==> src/rtl/strip_placer_pkg.sv <==
// strip_placer_pkg: strip geometry tables, their derivation and the result record for strip_placer_param
// No ports. STRIP_H lists strip heights bottom-up; STRIP_Y is the y origin of each strip.
package strip_placer_pkg;
    localparam int NUM_STRIPS_DEF = 14;
    localparam int COORD_W_DEF = 8;
    localparam int TBL_W = 8;

    typedef logic [NUM_STRIPS_DEF-1:0][TBL_W-1:0] tbl_t;

    localparam tbl_t STRIP_H = {8'd17, 8'd16, 8'd15, 8'd14, 8'd13, 8'd12, 8'd11,
                                8'd10, 8'd9, 8'd8, 8'd7, 8'd6, 8'd5, 8'd4};

    // Strips are stacked with no gap, so each origin is the running sum of the heights below it.
    function automatic tbl_t calc_strip_y(tbl_t hgt);
        tbl_t y;
        logic [TBL_W-1:0] acc;
        acc = '0;
        for (int j = 0; j < NUM_STRIPS_DEF; j++) begin
            y[j] = acc;
            acc = acc + hgt[j];
        end
        return y;
    endfunction

    localparam tbl_t STRIP_Y = calc_strip_y(STRIP_H);

    typedef struct packed {
        logic [COORD_W_DEF-1:0] x;
        logic [COORD_W_DEF-1:0] y;
        logic                   strike_flag;
    } result_t;
endpackage

==> src/rtl/strip_placer_param_if.sv <==
// strip_placer_param_if: request/result handshake bundle of strip_placer_param
// Request: in_valid_i/in_ready_o with width_i/height_i. Result: out_valid_o/out_ready_i with
// index_x_o/index_y_o, strike_flag_o and the cumulative strike_o. slave = placer, master = client.
interface strip_placer_param_if #(
    parameter int DIM_W    = 5,
    parameter int COORD_W  = 8,
    parameter int STRIKE_W = 4
);
    logic                in_valid_i;
    logic                in_ready_o;
    logic [DIM_W-1:0]    width_i;
    logic [DIM_W-1:0]    height_i;
    logic                out_valid_o;
    logic                out_ready_i;
    logic [COORD_W-1:0]  index_x_o;
    logic [COORD_W-1:0]  index_y_o;
    logic                strike_flag_o;
    logic [STRIKE_W-1:0] strike_o;

    modport master (
        output in_valid_i, width_i, height_i, out_ready_i,
        input  in_ready_o, out_valid_o, index_x_o, index_y_o, strike_flag_o, strike_o
    );

    modport slave (
        input  in_valid_i, width_i, height_i, out_ready_i,
        output in_ready_o, out_valid_o, index_x_o, index_y_o, strike_flag_o, strike_o
    );
endinterface

==> src/rtl/strip_select.sv <==
// strip_select: combinational best-fit strip choice for one rectangle
// occ_i: per-strip occupancy; width_i/height_i: rectangle; hit_o: some strip fits;
// index_o: chosen strip (smallest height, then smallest occupancy, then lowest index); x_o: its occupancy.
module strip_select
    import strip_placer_pkg::*;
#(
    parameter int NUM_STRIPS = NUM_STRIPS_DEF,
    parameter int CANVAS_W   = 128,
    parameter int DIM_W      = 5,
    parameter int COORD_W    = 8,
    parameter int IDX_W      = $clog2(NUM_STRIPS)
) (
    input  logic [NUM_STRIPS-1:0][COORD_W-1:0] occ_i,
    input  logic [DIM_W-1:0]                   width_i,
    input  logic [DIM_W-1:0]                   height_i,
    output logic                               hit_o,
    output logic [IDX_W-1:0]                   index_o,
    output logic [COORD_W-1:0]                 x_o
);
    always_comb begin
        hit_o = 1'b0;
        index_o = '0;
        // Strict comparisons keep the earlier (lower) index on a full tie.
        for (int j = 0; j < NUM_STRIPS; j++)
            if (|width_i && |height_i && int'(STRIP_H[j]) >= int'(height_i) &&
                ({1'b0, occ_i[j]} + (COORD_W+1)'(width_i) <= (COORD_W+1)'(CANVAS_W)) &&
                (!hit_o || STRIP_H[j] < STRIP_H[index_o] ||
                 (STRIP_H[j] == STRIP_H[index_o] && occ_i[j] < occ_i[index_o]))) begin
                hit_o = 1'b1;
                index_o = IDX_W'(j);
            end
        x_o = occ_i[index_o];
    end
endmodule

==> src/rtl/strip_placer_param.sv <==
// strip_placer_param: handshaked best-fit strip placement engine with strike counting
// clk_i/rst_i: clock and synchronous active-high reset; clear_i: new canvas and strike counter zero;
// bus (slave): request in, placement result (x, y, strike flag, cumulative strikes) out.
module strip_placer_param
    import strip_placer_pkg::*;
#(
    parameter int NUM_STRIPS = NUM_STRIPS_DEF,
    parameter int CANVAS_W   = 128,
    parameter int DIM_W      = 5,
    parameter int COORD_W    = COORD_W_DEF,
    parameter int STRIKE_W   = 4
) (
    input logic clk_i,
    input logic rst_i,
    input logic clear_i,
    strip_placer_param_if.slave bus
);
    localparam int IDX_W = $clog2(NUM_STRIPS);

    logic [NUM_STRIPS-1:0][COORD_W-1:0] occ_q, occ_d, occ_eff;
    logic [STRIKE_W-1:0] cnt_q, cnt_d, cnt_eff, strike_q, strike_d;
    logic s1_valid_q, s1_valid_d, out_valid_q, out_valid_d;
    logic [DIM_W-1:0] w_q, w_d, h_q, h_d;
    result_t res_q, res_d;
    logic adv, hit;
    logic [IDX_W-1:0] idx;
    logic [COORD_W-1:0] x;

    assign adv = !out_valid_q || bus.out_ready_i;
    assign bus.in_ready_o = adv && !rst_i;
    assign bus.out_valid_o = out_valid_q;
    assign bus.index_x_o = res_q.x;
    assign bus.index_y_o = res_q.y;
    assign bus.strike_flag_o = res_q.strike_flag;
    assign bus.strike_o = strike_q;

    // A clear on the commit edge means the commit sees an empty canvas and a zero counter.
    assign occ_eff = clear_i ? '0 : occ_q;
    assign cnt_eff = clear_i ? '0 : cnt_q;

    strip_select #(
        .NUM_STRIPS(NUM_STRIPS), .CANVAS_W(CANVAS_W), .DIM_W(DIM_W), .COORD_W(COORD_W), .IDX_W(IDX_W)
    ) u_sel (
        .occ_i(occ_eff), .width_i(w_q), .height_i(h_q), .hit_o(hit), .index_o(idx), .x_o(x)
    );

    always_comb begin
        occ_d = occ_eff;
        cnt_d = cnt_eff;
        s1_valid_d = s1_valid_q;
        w_d = w_q;
        h_d = h_q;
        out_valid_d = out_valid_q;
        res_d = res_q;
        strike_d = strike_q;
        if (adv) begin
            s1_valid_d = bus.in_valid_i;
            w_d = bus.width_i;
            h_d = bus.height_i;
            out_valid_d = s1_valid_q;
            if (s1_valid_q) begin
                res_d.x = hit ? x : '0;
                res_d.y = hit ? COORD_W_DEF'(STRIP_Y[idx]) : '0;
                res_d.strike_flag = !hit;
                if (hit)
                    occ_d[idx] = occ_eff[idx] + COORD_W'(w_q);
                else if (cnt_eff != '1)
                    cnt_d = cnt_eff + STRIKE_W'(1);
                strike_d = cnt_d;
            end
        end
    end

    always_ff @(posedge clk_i) begin
        if (rst_i) begin
            occ_q <= '0;
            cnt_q <= '0;
            s1_valid_q <= 1'b0;
            w_q <= '0;
            h_q <= '0;
            out_valid_q <= 1'b0;
            res_q <= '0;
            strike_q <= '0;
        end else begin
            occ_q <= occ_d;
            cnt_q <= cnt_d;
            s1_valid_q <= s1_valid_d;
            w_q <= w_d;
            h_q <= h_d;
            out_valid_q <= out_valid_d;
            res_q <= res_d;
            strike_q <= strike_d;
        end
    end
endmodule

==> src/flat_wrapper.sv <==
// flat-port wrapper written by rule: the top's interface ports become plain ports
module strip_placer_param_flat import strip_placer_pkg::*;
#(
    parameter int NUM_STRIPS = NUM_STRIPS_DEF,
    parameter int CANVAS_W   = 128,
    parameter int DIM_W      = 5,
    parameter int COORD_W    = COORD_W_DEF,
    parameter int STRIKE_W   = 4
)
  (clk_i, rst_i, clear_i, bus_in_valid_i, bus_width_i, bus_height_i, bus_out_ready_i, bus_in_ready_o, bus_out_valid_o, bus_index_x_o, bus_index_y_o, bus_strike_flag_o, bus_strike_o);
  strip_placer_param_if #(.DIM_W(DIM_W), .COORD_W(COORD_W), .STRIKE_W(STRIKE_W)) bus_i ();
  input logic clk_i;
  input logic rst_i;
  input logic clear_i;
  input wire logic [$bits(bus_i.in_valid_i)-1:0] bus_in_valid_i;
  input wire logic [$bits(bus_i.width_i)-1:0] bus_width_i;
  input wire logic [$bits(bus_i.height_i)-1:0] bus_height_i;
  input wire logic [$bits(bus_i.out_ready_i)-1:0] bus_out_ready_i;
  output wire logic [$bits(bus_i.in_ready_o)-1:0] bus_in_ready_o;
  output wire logic [$bits(bus_i.out_valid_o)-1:0] bus_out_valid_o;
  output wire logic [$bits(bus_i.index_x_o)-1:0] bus_index_x_o;
  output wire logic [$bits(bus_i.index_y_o)-1:0] bus_index_y_o;
  output wire logic [$bits(bus_i.strike_flag_o)-1:0] bus_strike_flag_o;
  output wire logic [$bits(bus_i.strike_o)-1:0] bus_strike_o;
  assign bus_i.in_valid_i = bus_in_valid_i;
  assign bus_i.width_i = bus_width_i;
  assign bus_i.height_i = bus_height_i;
  assign bus_i.out_ready_i = bus_out_ready_i;
  assign bus_in_ready_o = bus_i.in_ready_o;
  assign bus_out_valid_o = bus_i.out_valid_o;
  assign bus_index_x_o = bus_i.index_x_o;
  assign bus_index_y_o = bus_i.index_y_o;
  assign bus_strike_flag_o = bus_i.strike_flag_o;
  assign bus_strike_o = bus_i.strike_o;
  strip_placer_param #(.NUM_STRIPS(NUM_STRIPS), .CANVAS_W(CANVAS_W), .DIM_W(DIM_W), .COORD_W(COORD_W), .STRIKE_W(STRIKE_W)) u_core (.clk_i(clk_i), .rst_i(rst_i), .clear_i(clear_i), .bus(bus_i));
endmodule
==> config.mk <==
export PLATFORM = ihp-sg13g2
export DESIGN_NAME = strip_placer_param_flat
export DESIGN_NICKNAME = d
export VERILOG_FILES = /design/src/rtl/strip_placer_pkg.sv /design/src/rtl/strip_placer_param_if.sv /design/src/rtl/strip_select.sv /design/src/rtl/strip_placer_param.sv /design/src/flat_wrapper.sv
export SDC_FILE = /design/constraint.sdc
export NUM_CORES = 1
export LEC_CHECK = 0
export BUFFER_PORTS_ARGS = -buffer_cell sg13g2_buf_1
export CORE_MARGIN = 25
export CORE_UTILIZATION = 50
export CTS_CLUSTER_SIZE = 8
export DETAILED_ROUTE_END_ITERATION = 6
export PLACE_DENSITY = 0.69
export SETUP_SLACK_MARGIN = 0.1
export SLEW_MARGIN = 10
export SYNTH_ARGS = -nofsm -noshare
export SYNTH_HDL_FRONTEND = slang
export SYNTH_HIERARCHICAL = 1
export SYNTH_SLANG_ARGS = --single-unit
==> constraint.sdc <==
create_clock -name clk_i -period 4.75 [get_ports clk_i]
set_input_delay 0.95 -clock clk_i [delete_from_list [all_inputs] [get_ports clk_i]]
set_output_delay 0.95 -clock clk_i [all_outputs]
set_load 0.02 [all_outputs]
==> metrics.log, run 1 <==
[metrics] area of the die: 73580 um^2
[metrics] core area: 48410 um^2
[metrics] most common cell type on the critical path: buf_1
[metrics] Worst-Margin Slew: 0.4263 ns
[metrics] clock network fraction of design power: 0.364
[metrics] simple-gate area share of the yosys netlist: 0.3388
[metrics] pin count of the biggest net entering global routing: 17
[metrics] Worst path max stage delay: 0.38 ns
[metrics] crit path max-delay cell type: a221oi_1
[metrics] total setup violations reported at the end of the flow: 0
[metrics] Worst IR Drop VDD: 7191 uV
[metrics] net switching share of the total power: 0.2491
[metrics] Power Internal: ~3.1 mW
[metrics] number of flip-flops and latches in the synthesized netlist: 149
[metrics] Initial Util: 0.5057
[metrics] status: finished with violations
[metrics] CTS Root Buffer Type: buf_8
[metrics] r2r worst-path depth: 25
[metrics] most frequent cells in the layout: buf_1, nor2_1, nand2_1, a21oi_1
[metrics] Hold Crit Start: u_core/bus.index_y_o[0]
[metrics] P&R area growth vs syn: 18.82%
[metrics] initial antenna violation count: 0
[metrics] clock period minus worst slack: 4.610 ns
[metrics] pre-CTS setup slack: -0.3957 ns
[metrics] origin of the critical flop-to-flop path: u_core/w_q[1]
[metrics] failing checks: max-fanout violations
[metrics] Sequential Power Share: 0.419
[metrics] startpoint kind of the worst setup timing path: primary input
[metrics] fin worst setup slack: 0.1395 ns
[metrics] Clk Latency, worst-skew pair: 0.39 ns
[metrics] WL Metal2: 31.66 mm
[metrics] DRC violations left: 0
[metrics] count of synthesis-stage warnings from yosys: 5
[metrics] number of top-level design ports: 38
[metrics] unrepaired setup endpoints after global routing: no
[metrics] Final HPWL DP: 57.97 mm
[metrics] Final nets: 2350
[metrics] routed len/inst: 30.41 um
[metrics] number of well taps: 0
[metrics] Leakage: between 1000 and 1500 nW
[metrics] endpoint kind of the worst setup timing path: flip-flop
[metrics] vertical die dimension: 271.3 um
[metrics] maximum level of the CTS H-tree: 5
[metrics] TritonRoute pass-1 iters: 5
[metrics] global-route wire length before repair: 104.4 mm
[metrics] final weighted congestion in routability-driven placement: 0.6730
[metrics] fraction of layout instances using a drive strength above 1: 0.08575
[metrics] maximum clock skew at final layout: 0.03050 ns
[metrics] flip-flop cell with the highest count after synthesis: dfrbpq_1
[metrics] combinational family with the most area after synthesis: simple AND/OR/NAND/NOR gates
[metrics] Max-cap violations: 0
[metrics] share of the synthesized area in compound gates (AO/OA/AOI/OAI): 0.1784
[metrics] total power draw: about 4.1 mW
[metrics] number of antenna cells inserted: 0
[metrics] xor/xnor cell area share of the yosys netlist: 0.02253
[metrics] Endpoint, Worst Hold: u_core/bus.index_y_o[0]
[metrics] Combinational Power Share: 0.217
[metrics] Vias per Instance: 6.628
[metrics] antenna-violating nets left: 0
[metrics] class of the worst hold path: reg -> reg
[metrics] total clock sinks: 149
[metrics] via count of the first global-routing pass: 14330
[metrics] power spent charging and discharging nets: 1.034 mW
[metrics] clock buffer count from CTS: 49
[metrics] FILL cells: 2762
[metrics] most common library cell in the layout ignoring fill and taps: buf_1
[metrics] Max-slew headroom: 0.8300
[metrics] standard-cell rows: 58
[metrics] DRT Wirelength: around 71 mm
[metrics] worst-case clock buffer depth: 3
[metrics] Reg clk slew, reported paths: 0.03 ns
[metrics] overflow left after global routing: 0
[metrics] mux contribution to synthesized area: 0.06064
[metrics] startpoint-to-endpoint class of the critical path: in -> reg
[metrics] Metal4 wire len: 7.455 mm
[metrics] Achievable Freq: 0.2169 GHz
[metrics] endpoints failing hold: 0
[metrics] number of violations reported at the end of detailed-routing iteration 0: 1367
[metrics] count of cells along the worst hold path: 2
[metrics] critical register-to-register path endpoint: u_core/occ_q[53]
[metrics] largest fanout of any net on the critical path: 8
[metrics] Arrival @ worst endpoint: between 4 and 5 ns
[metrics] Die X-Extent: 271.3 um
[metrics] post-synth cell types: 40
[metrics] pins over their fanout limit: 1
[metrics] via count: 15540
[metrics] final count of pins violating max slew: 0
[metrics] TritonCTS clock tree: done
[metrics] mean instance size in the synthesized netlist: 13.20 um^2
[metrics] proportion of synthesized chip area in sequential cells: 0.2982
[metrics] setup slack of the worst register-to-register path: 0.33 ns
[metrics] buffers added on ports: 37
[metrics] CP required: about 5.0 ns
[metrics] ratio of total power to cell area: 142.7 nW/um^2
[metrics] synthesized cell area: 24480 um^2
[metrics] Metal3 Wirelength: 31.44 mm
[metrics] Post-Synthesis Cells: between 1500 and 2000
[metrics] GR Util All Layers: 0.1246
[metrics] post-route clock period utilization: 0.9706
final cells by class:
type	instances	area (um^2)	share of cell area
clock buffer	49	1504	0.05172
clock inverter	11	59.88	0.002059
inverter	49	272.2	0.009357
multi-input combinational	1460	14880	0.5117
sequential	149	7299	0.2510
tie	149	1081	0.03718
timing repair buffer	477	3986	0.1371
worst max-delay path: cells and delay by family:
kind,cells,cell delay (ns)
AOI/OAI and AO/OA,10,1.67
muxes,1,0.20
and+or+nand+nor,9,1.16
buffers and inverters,9,0.88
power by group through the flow:
stage / clock, mW / combinational (mW) / sequential, mW
after detailed placement: 0 / 0.849 / 1.75
after global routing: 1.58 / 0.948 / 1.74
after CTS: 1.51 / 0.852 / 1.74
after global placement: 0 / 0.836 / 1.75
final: 1.51 / 0.900 / 1.74
after floorplan: 0 / 0.633 / 1.75
logic make-up (layout without fill, tap and decap cells):
| logic type | count (synthesis) | after routing |
|---|---|---|
| AOI/OAI and AO/OA | 424 | 424 |
| buffers and inverters | 245 | 586 |
| xor gates and xnor gates | 38 | 38 |
| muxes | 73 | 73 |
| DFF | 149 | 149 |
| and+or+nand+nor | 925 | 925 |
| other | 1 | 149 |
flip-flops by register name, summed over array words and instances, names as in the netlist:
| name | flops |
|---|---|
| u_core/bus.index_x_o | 8 |
| u_core/bus.strike_flag_o | 1 |
| u_core/cnt_q | 4 |
| u_core/s1_valid_q | 1 |
| u_core/bus.out_valid_o | 1 |
| u_core/h_q | 5 |
| u_core/w_q | 5 |
| u_core/occ_q | 112 |
| u_core/bus.strike_o | 4 |
| u_core/bus.index_y_o | 8 |
metrics by stage:
| stage | hold slack [ns] | instances | util | area (um^2) | TNS (ns) |
|---|---|---|---|---|---|
| finish | 0.2896 | 2344 | 0.6008 | 29080 | 0 |
| global route | 0.3005 | 2344 | 0.6008 | 29080 | 0 |
| CTS | 0.2923 | 2323 | 0.5937 | 28740 | 0 |
| detailed placement | 0.2865 | 2261 | 0.5611 | 27160 | -15.42 |
| global placement | 0.2832 | 2260 | 0.5609 | 27150 | -4.426 |
| floorplan | 0.2720 | 2003 | - | 25750 | 0 |
synth_stat cells (5+ instances only):
cell type | instances | share of area
a21oi_1 | 154 | 0.057
inv_1 | 47 | 0.010
a21o_1 | 34 | 0.018
nor4_1 | 19 | 0.0085
buf_1 | 104 | 0.031
dfrbpq_1 | 149 | 0.30
nand3_1 | 108 | 0.040
a22oi_1 | 40 | 0.018
nor3_1 | 40 | 0.015
nand3b_1 | 49 | 0.025
and2_1 | 42 | 0.016
and4_1 | 5 | 0.0030
nand2b_1 | 38 | 0.014
o21ai_1 | 136 | 0.050
mux4_1 | 8 | 0.012
or3_1 | 8 | 0.0042
nor2b_1 | 164 | 0.061
or4_1 | 8 | 0.0047
or2_1 | 33 | 0.012
and3_1 | 16 | 0.0083
buf_2 | 43 | 0.016
xor2_1 | 20 | 0.012
mux2_1 | 65 | 0.048
a221oi_1 | 59 | 0.035
nor2_1 | 175 | 0.052
nand4_1 | 36 | 0.016
buf_16 | 6 | 0.011
buf_8 | 18 | 0.017
xnor2_1 | 18 | 0.011
buf_4 | 25 | 0.015
nand2_1 | 170 | 0.050
worst max path at each step:
| stage | end | startpoint | slack, ns |
|---|---|---|---|
| 2_1_floorplan | u_core/occ_q[15] | clear_i | 0.10 |
| 3_5_place_dp | u_core/occ_q[52] | clear_i | -0.40 |
| 3_3_place_gp | u_core/occ_q[52] | clear_i | -0.25 |
| 4_1_cts | u_core/occ_q[94] | clear_i | 0.11 |
| 5_1_grt | u_core/occ_q[4] | clear_i | 0.03 |
| 6_report | u_core/occ_q[53] | clear_i | 0.14 |
per-layer routing:
layer   global-route usage  share of wire
Metal5            0.002117         0.0099
Metal4             0.01513           0.10
Metal3              0.2013           0.44
Metal2              0.2900           0.44
what timing repair did:
item                       4_1_cts  5_1_grt
pin swaps                        1       23
gates resized for setup          0       50
setup endpoints to repair       14      100
hold buffers                     0        0
setup buffers                    2       21
(Power assumes the default switching activity.)
==> run 2, diff against run 1 <==
- SYNTH_HIERARCHICAL: 1 -> unset
==> run 2 against run 1 <==
  * The run still ends with max-fanout violations unresolved
  * Design area fell by 7.7%
  * Maximum frequency up 3.5%
  * Sequential share of layout area increased by 1.9 points
  * Critical path type is now reg -> reg
  * Clock power hardly changed
  * Via count is 6.3% lower
  * Largest cell class unchanged
  * Combinational power down 33%
  * Routed wire length down 10%
==> metrics.log, run 2 <==
[metrics] status: finished with violations
[metrics] clock period minus worst slack: between 4 and 5 ns
[metrics] Top reg by flops: u_core.occ_q
[metrics] Worst IR Drop VDD: 5077 uV
[metrics] GR Util All Layers: 0.1128
[metrics] most common cell type on the critical path: buf_1
[metrics] TritonCTS clock tree: done
[metrics] Die X-Extent: 271.4 um
[metrics] maximum clock skew at final layout: 0.01320 ns
[metrics] Final nets: 2141
[metrics] ratio of total power to cell area: 142.0 nW/um^2
[metrics] number of top-level design ports: 38
[metrics] Arrival @ worst endpoint: 4.71 ns
[metrics] endpoints failing hold: 0
[metrics] fraction of layout instances using a drive strength above 1: 0.04213
[metrics] CTS Root Buffer Type: buf_8
[metrics] Clk Latency, worst-skew pair: 0.39 ns
[metrics] global-route wire length before repair: 95.43 mm
[metrics] largest fanout of any net on the critical path: 8
[metrics] Leakage: 1455 nW
[metrics] Max-slew headroom: 0.8070
[metrics] Final HPWL DP: 50.94 mm
[metrics] area of the die: 73640 um^2
[metrics] number of antenna cells inserted: 0
[metrics] maximum level of the CTS H-tree: 5
[metrics] most frequent cells in the layout: buf_1, nor2_1, nand2_1, dfrbpq_1, tiehi
[metrics] pins over their fanout limit: 1
[metrics] DRT Wirelength: 64.17 mm
[metrics] Synth top area share: 0.2959
[metrics] Post-CTS Hold Fix Bufs: 0
[metrics] number of flip-flops and latches in the synthesized netlist: 148
[metrics] CP required: around 5 ns
[metrics] vertical die dimension: around 270 um
[metrics] synthesized cell area: 24500 um^2
[metrics] clock buffer count from CTS: 49
[metrics] unrepaired setup endpoints after global routing: no
[metrics] core area: 48410 um^2
[metrics] Vias per Instance: 6.816
[metrics] endpoint kind of the worst setup timing path: flip-flop
[metrics] worst-case clock buffer depth: 3
[metrics] post-route clock period utilization: 0.9381
[metrics] final count of pins violating max slew: 0
[metrics] P&R area growth vs syn: 9.530%
[metrics] proportion of synthesized chip area in sequential cells: 0.2959
[metrics] Placement Cell Area: 25190 um^2
[metrics] startpoint-to-endpoint class of the critical path: reg -> reg
[metrics] class of the worst hold path: reg -> reg
[metrics] Max-cap violations: 0
[metrics] total clock sinks: 148
[metrics] DRC violations left: 0
[metrics] via count: 14560
[metrics] crit path max-delay cell type: dfrbpq_1
[metrics] count of synthesis-stage warnings from yosys: 1
[metrics] Worst-Margin Slew: about 0.48 ns
[metrics] via count of the first global-routing pass: 13470
[metrics] flip-flop count of the largest register, all copies and words added: between 100 and 150
[metrics] post-layout utilization of the core: 0.5544
[metrics] Synth area leaders: dfrbpq_1, mux2_1, nor2_1, buf_1, o21ai_1
[metrics] mean instance size in the synthesized netlist: between 10 and 15 um^2
[metrics] standard-cell rows: just under 60
[metrics] overflow left after global routing: 0
[metrics] Bufs and invs on worst path: 7
[metrics] buffers added on ports: 36
[metrics] Worst path max stage delay: 0.30 ns
[metrics] cell class contributing the biggest share of worst-path delay: simple AND/OR/NAND/NOR gates
[metrics] pin count of the biggest net entering global routing: 17
[metrics] Achievable Freq: approximately 0.22 GHz
[metrics] Final Cell Area: 26840 um^2
[metrics] number of violations reported at the end of detailed-routing iteration 0: 1143
[metrics] antenna-violating nets left: 0
[metrics] leading cell type by number of instances after synthesis: nor2_1
[metrics] post-synth cell types: 36
[metrics] Post-Synthesis Cells: approximately 1900
[metrics] number of well taps: 0
[metrics] Reg clk slew, reported paths: 0.03 ns
[metrics] Initial Util: 0.5062
[metrics] failing checks: max-fanout violations
[metrics] routed len/inst: 30.04 um
[metrics] startpoint kind of the worst setup timing path: flip-flop
[metrics] initial antenna violation count: 0
[metrics] TritonRoute pass-1 iters: 5
[metrics] setup slack of the worst register-to-register path: just under 0.3 ns
[metrics] final weighted congestion in routability-driven placement: 0.5665
[metrics] total setup violations reported at the end of the flow: 0
[metrics] Synth top cells by count: nor2_1, buf_1, nand2_1
[metrics] flip-flop cell with the highest count after synthesis: dfrbpq_1
[metrics] most common library cell in the layout ignoring fill and taps: buf_1
[metrics] cell taking the most area after synthesis: dfrbpq_1
## run 2: changes by cell type in the layout (fill, tap and decap cells not counted), moves of 15 or more
cell      delta
nor3_1      +29
buf_2       -27
a21oi_1     -27
nor2_1      +35
buf_1      -153
nor2b_2     -35
or2_1       +15
a221oi_1    -20
nor2b_1     -38
a22oi_1     +19
nand3b_1    -30
mux2_1      +32
## run 2: power by group
group          switching (mW)  total (mW)  internal, mW
logic                   0.378       0.602         0.224
clock network           0.480        1.49          1.01
registers              0.0140        1.72          1.71
total                   0.872        3.81          2.94
## run 2: metrics by stage
| stage | setup TNS, ns | setup WS (ns) | instances | hold slack [ns] | power (mW) |
|---|---|---|---|---|---|
| floorplan | 0 | 0.8647 | 2079 | 0.2722 | 2.178 |
| finish | 0 | 0.2940 | 2136 | 0.2906 | 3.812 |
| global route | 0 | 0.05865 | 2136 | 0.3125 | 3.926 |
| CTS | 0 | 0.3060 | 2128 | 0.2948 | 3.796 |
| detailed placement | -0.9180 | -0.09934 | 2067 | 0.2868 | 2.314 |
| global placement | 0 | 0.01252 | 2067 | 0.2859 | 2.307 |
## run 2: layout make-up
| cell class | count | area (um^2) |
|---|---|---|
| Multi-Input combinational cell | 1460 | 14590 |
| Clock buffer | 49 | 1504 |
| Clock inverter | 12 | 65.32 |
| Timing Repair Buffer | 270 | 2081 |
| Sequential cell | 148 | 7250 |
| Fill cell | 2836 | 21570 |
| Inverter | 48 | 263.1 |
| Tie cell | 149 | 1081 |
## run 2: path summary, 6_finish.rpt
| kind | cells past startpoint | endpoint | start |
|---|---|---|---|
| worst max register to register | 25 | u_core.occ_q[111] | u_core.w_q[1] |
| worst min register to register | 2 | u_core.bus.index_x_o[6] | u_core.bus.index_x_o[6] |
| worst min-delay path | 2 | u_core.bus.index_x_o[6] | u_core.bus.index_x_o[6] |
| worst max-delay path | 25 | u_core.occ_q[111] | u_core.w_q[1] |
## run 2: what timing repair did
| action | in CTS | in global routing |
|---|---|---|
| endpoints found under the setup margin | 0 | 43 |
| setup buffers | 0 | 8 |
| gates resized for setup | 0 | 5 |
## run 2: routing by layer
| metal | up-vias | track usage | share of wire | routed length (um) |
|---|---|---|---|---|
| Metal5 | - | 0 | 0.0062 | 399 |
| Metal4 | 40 | 0.007695 | 0.094 | 6051 |
| Metal3 | 873 | 0.1868 | 0.45 | 29050 |
| Metal2 | 6701 | 0.2649 | 0.45 | 28670 |
| Metal1 | 6944 | - | - | - |
## run 2: kinds of logic after synthesis
group           share of synthesized area
buf+inv                            0.1080
xor+xnor                          0.02429
flops                              0.2959
compound gates                     0.1691
simple gates                       0.3272
other cells                     0.0005924
mux                               0.07494
## run 2: worst min-delay path, cell delays in order, from the launching register on
cell and delay [ns]:
dfrbpq_1 0.17, nand2_1 0.03, a21oi_1 0.05
==> run 3, diff against run 2 <==
- RECOVER_POWER: unset -> 50
==> run 3 against run 2 <==
  * The flow still finishes with violations (max-fanout violations)
  * Sequential cell count is the same
  * Largest cell class unchanged
  * Final cell count unchanged
  * Power about the same
  * Largest power group unchanged
  * Global-route usage stayed put
  * Clock skew about the same
  * Die area is the same
==> metrics.log, run 3 (synthesis results as in run 2) <==
[metrics] Max-cap violations: 0
[metrics] number of logic stages on the critical path including buffering: 25
[metrics] Die X-Extent: 271.4 um
[metrics] Post-CTS Hold Fix Bufs: 0
[metrics] Max-slew headroom: 0.7970
[metrics] CTS Root Buffer Type: buf_8
[metrics] startpoint-to-endpoint class of the critical path: reg -> reg
[metrics] Worst IR Drop VDD: between 5000 and 6000 uV
[metrics] post-route clock period utilization: 0.9518
[metrics] global-route wire length before repair: 95.43 mm
[metrics] ratio of total power to cell area: around 140 nW/um^2
[metrics] Power Internal: 2.936 mW
[metrics] status: finished with violations
[metrics] endpoint kind of the worst setup timing path: flip-flop
[metrics] TritonCTS clock tree: done
[metrics] GR Util All Layers: 0.1128
[metrics] number of antenna cells inserted: 0
[metrics] clock period minus worst slack: 4.521 ns
[metrics] Worst path max stage delay: approximately 0.31 ns
[metrics] setup slack of the worst register-to-register path: 0.23 ns
[metrics] crit path max-delay cell type: dfrbpq_1
[metrics] overflow left after global routing: 0
[metrics] most frequent cells in the layout: buf_1, nor2_1, nand2_1, dfrbpq_1, tiehi
[metrics] worst-case clock buffer depth: 3
[metrics] total setup violations reported at the end of the flow: 0
[metrics] DRT Wirelength: 64.07 mm
[metrics] multi-input logic area: 14590 um^2
[metrics] clock network fraction of design power: 0.391
[metrics] antenna-violating nets left: 0
[metrics] Arrival @ worst endpoint: 4.77 ns
[metrics] class of the worst hold path: reg -> reg
[metrics] fin worst setup slack: 0.2289 ns
[metrics] vertical die dimension: 271.4 um
[metrics] origin of the critical flop-to-flop path: u_core.w_q[1]
[metrics] buffers added on ports: 36
[metrics] unrepaired setup endpoints after global routing: no
[metrics] total power draw: 3.809 mW
[metrics] pins over their fanout limit: 1
[metrics] failing checks: max-fanout violations
[metrics] via count of the first global-routing pass: 13470
[metrics] Final HPWL DP: 50.94 mm
[metrics] startpoint kind of the worst setup timing path: flip-flop
[metrics] CP required: ~5 ns
[metrics] final weighted congestion in routability-driven placement: 0.5665
[metrics] Clk Latency, worst-skew pair: 0.38 ns
[metrics] standard-cell rows: 58
[metrics] total clock sinks: roughly 150
[metrics] Final nets: 2141
[metrics] Leakage: about 1500 nW
[metrics] fraction of layout instances using a drive strength above 1: 0.04073
[metrics] flip-flop count of the largest register, all copies and words added: 112
[metrics] Storage cell area: 7250 um^2
[metrics] maximum level of the CTS H-tree: 5
[metrics] post-layout utilization of the core: 0.5540
[metrics] pre-CTS setup slack: -0.09934 ns
[metrics] FILL cells: roughly 2800
[metrics] via count: 14550
[metrics] Initial Util: 0.5062
[metrics] area of the die: around 74000 um^2
[metrics] Hold Crit Start: u_core.bus.index_x_o[6]
[metrics] Achievable Freq: between 0.2 and 0.25 GHz
[metrics] Bufs and invs on worst path: 7
[metrics] number of top-level design ports: 38
[metrics] Top reg by flops: u_core.occ_q
[metrics] most common cell type on the critical path: buf_1
[metrics] pin count of the biggest net entering global routing: 17
[metrics] routed len/inst: 30.00 um
[metrics] Combinational Power Share: 0.158
[metrics] cell class contributing the biggest share of worst-path delay: simple AND/OR/NAND/NOR gates
[metrics] initial antenna violation count: 0
[metrics] Endpoint, Worst Hold: u_core.bus.index_x_o[6]
[metrics] final count of pins violating max slew: 0
[metrics] number of violations reported at the end of detailed-routing iteration 0: about 1200
[metrics] clock buffer count from CTS: 49
[metrics] TritonRoute pass-1 iters: 5
[metrics] count of cells along the worst hold path: 2
[metrics] power spent charging and discharging nets: 0.8723 mW
[metrics] Reg clk slew, reported paths: 0.03 ns
[metrics] P&R area growth vs syn: 9.448%
[metrics] Vias per Instance: 6.810
[metrics] endpoints failing hold: 0
[metrics] most common library cell in the layout ignoring fill and taps: buf_1
[metrics] DRC violations left: 0
[metrics] Sequential Power Share: 0.452
[metrics] number of well taps: 0
[metrics] net switching share of the total power: 0.2290
[metrics] maximum clock skew at final layout: 0.01309 ns
[metrics] r2r worst-path depth: 25
[metrics] largest fanout of any net on the critical path: 8
[metrics] core area: between 40000 and 50000 um^2
[metrics] Worst-Margin Slew: 0.5089 ns
[metrics] critical register-to-register path endpoint: u_core.occ_q[111]
-- run 3: layout make-up --
class                   count  area share
multi-input cells        1460      0.5441
flip-flops and latches    148      0.2703
repair buffers            270     0.07686
clock buffers              49     0.05609
tie cells                 149     0.04032
inverters                  48    0.009810
clock inverters            12    0.002436
-- run 3: worst min-delay path: stages, from the launching register on --
cell      delay, ns
dfrbpq_1       0.17
nand2_1        0.03
a21oi_1        0.05
-- run 3: worst max path at each step --
stage	slack, ns	from	endpoint
2_1_floorplan	0.86	clear_i	u_core.occ_q[93]
3_3_place_gp	0.01	clear_i	u_core.occ_q[111]
3_5_place_dp	-0.1	clear_i	u_core.occ_q[111]
4_1_cts	0.31	clear_i	u_core.occ_q[5]
5_1_grt	0.02	u_core.w_q[1]	u_core.occ_q[110]
6_report	0.23	u_core.w_q[1]	u_core.occ_q[111]
-- run 3: routing by layer --
metal	wire length [um]	up-vias	GRT usage
Metal5	231	-	0
Metal4	6247	25	0.007695
Metal3	29230	850	0.1868
Metal2	28370	6722	0.2649
Metal1	-	6950	-
-- run 3: power groups by stage --
| stage | Sequential (mW) | Combinational, mW | Clock (mW) |
|---|---|---|---|
| after CTS | 1.72 | 0.581 | 1.49 |
| after floorplan | 1.73 | 0.449 | 0 |
| after detailed placement | 1.74 | 0.578 | 0 |
| after global routing | 1.72 | 0.639 | 1.56 |
| final | 1.72 | 0.600 | 1.49 |
| after global placement | 1.74 | 0.571 | 0 |
-- run 3: through the flow --
| step | cells | setup TNS (ns) | hold WS [ns] | area, um^2 |
|---|---|---|---|---|
| 2_1_floorplan | 2079 | 0 | 0.2722 | 25570 |
| 3_3_place_gp | 2067 | 0 | 0.2859 | 25190 |
| 3_5_place_dp | 2067 | -0.9180 | 0.2868 | 25190 |
| 4_1_cts | 2128 | 0 | 0.2948 | 26760 |
| 5_1_grt | 2136 | 0 | 0.3125 | 26820 |
| 6_report | 2136 | 0 | 0.2906 | 26820 |
-- run 3: timing repair --
action,in CTS,in global routing
endpoints found under the setup margin,0,43
setup buffers,0,8
resized for setup,0,5
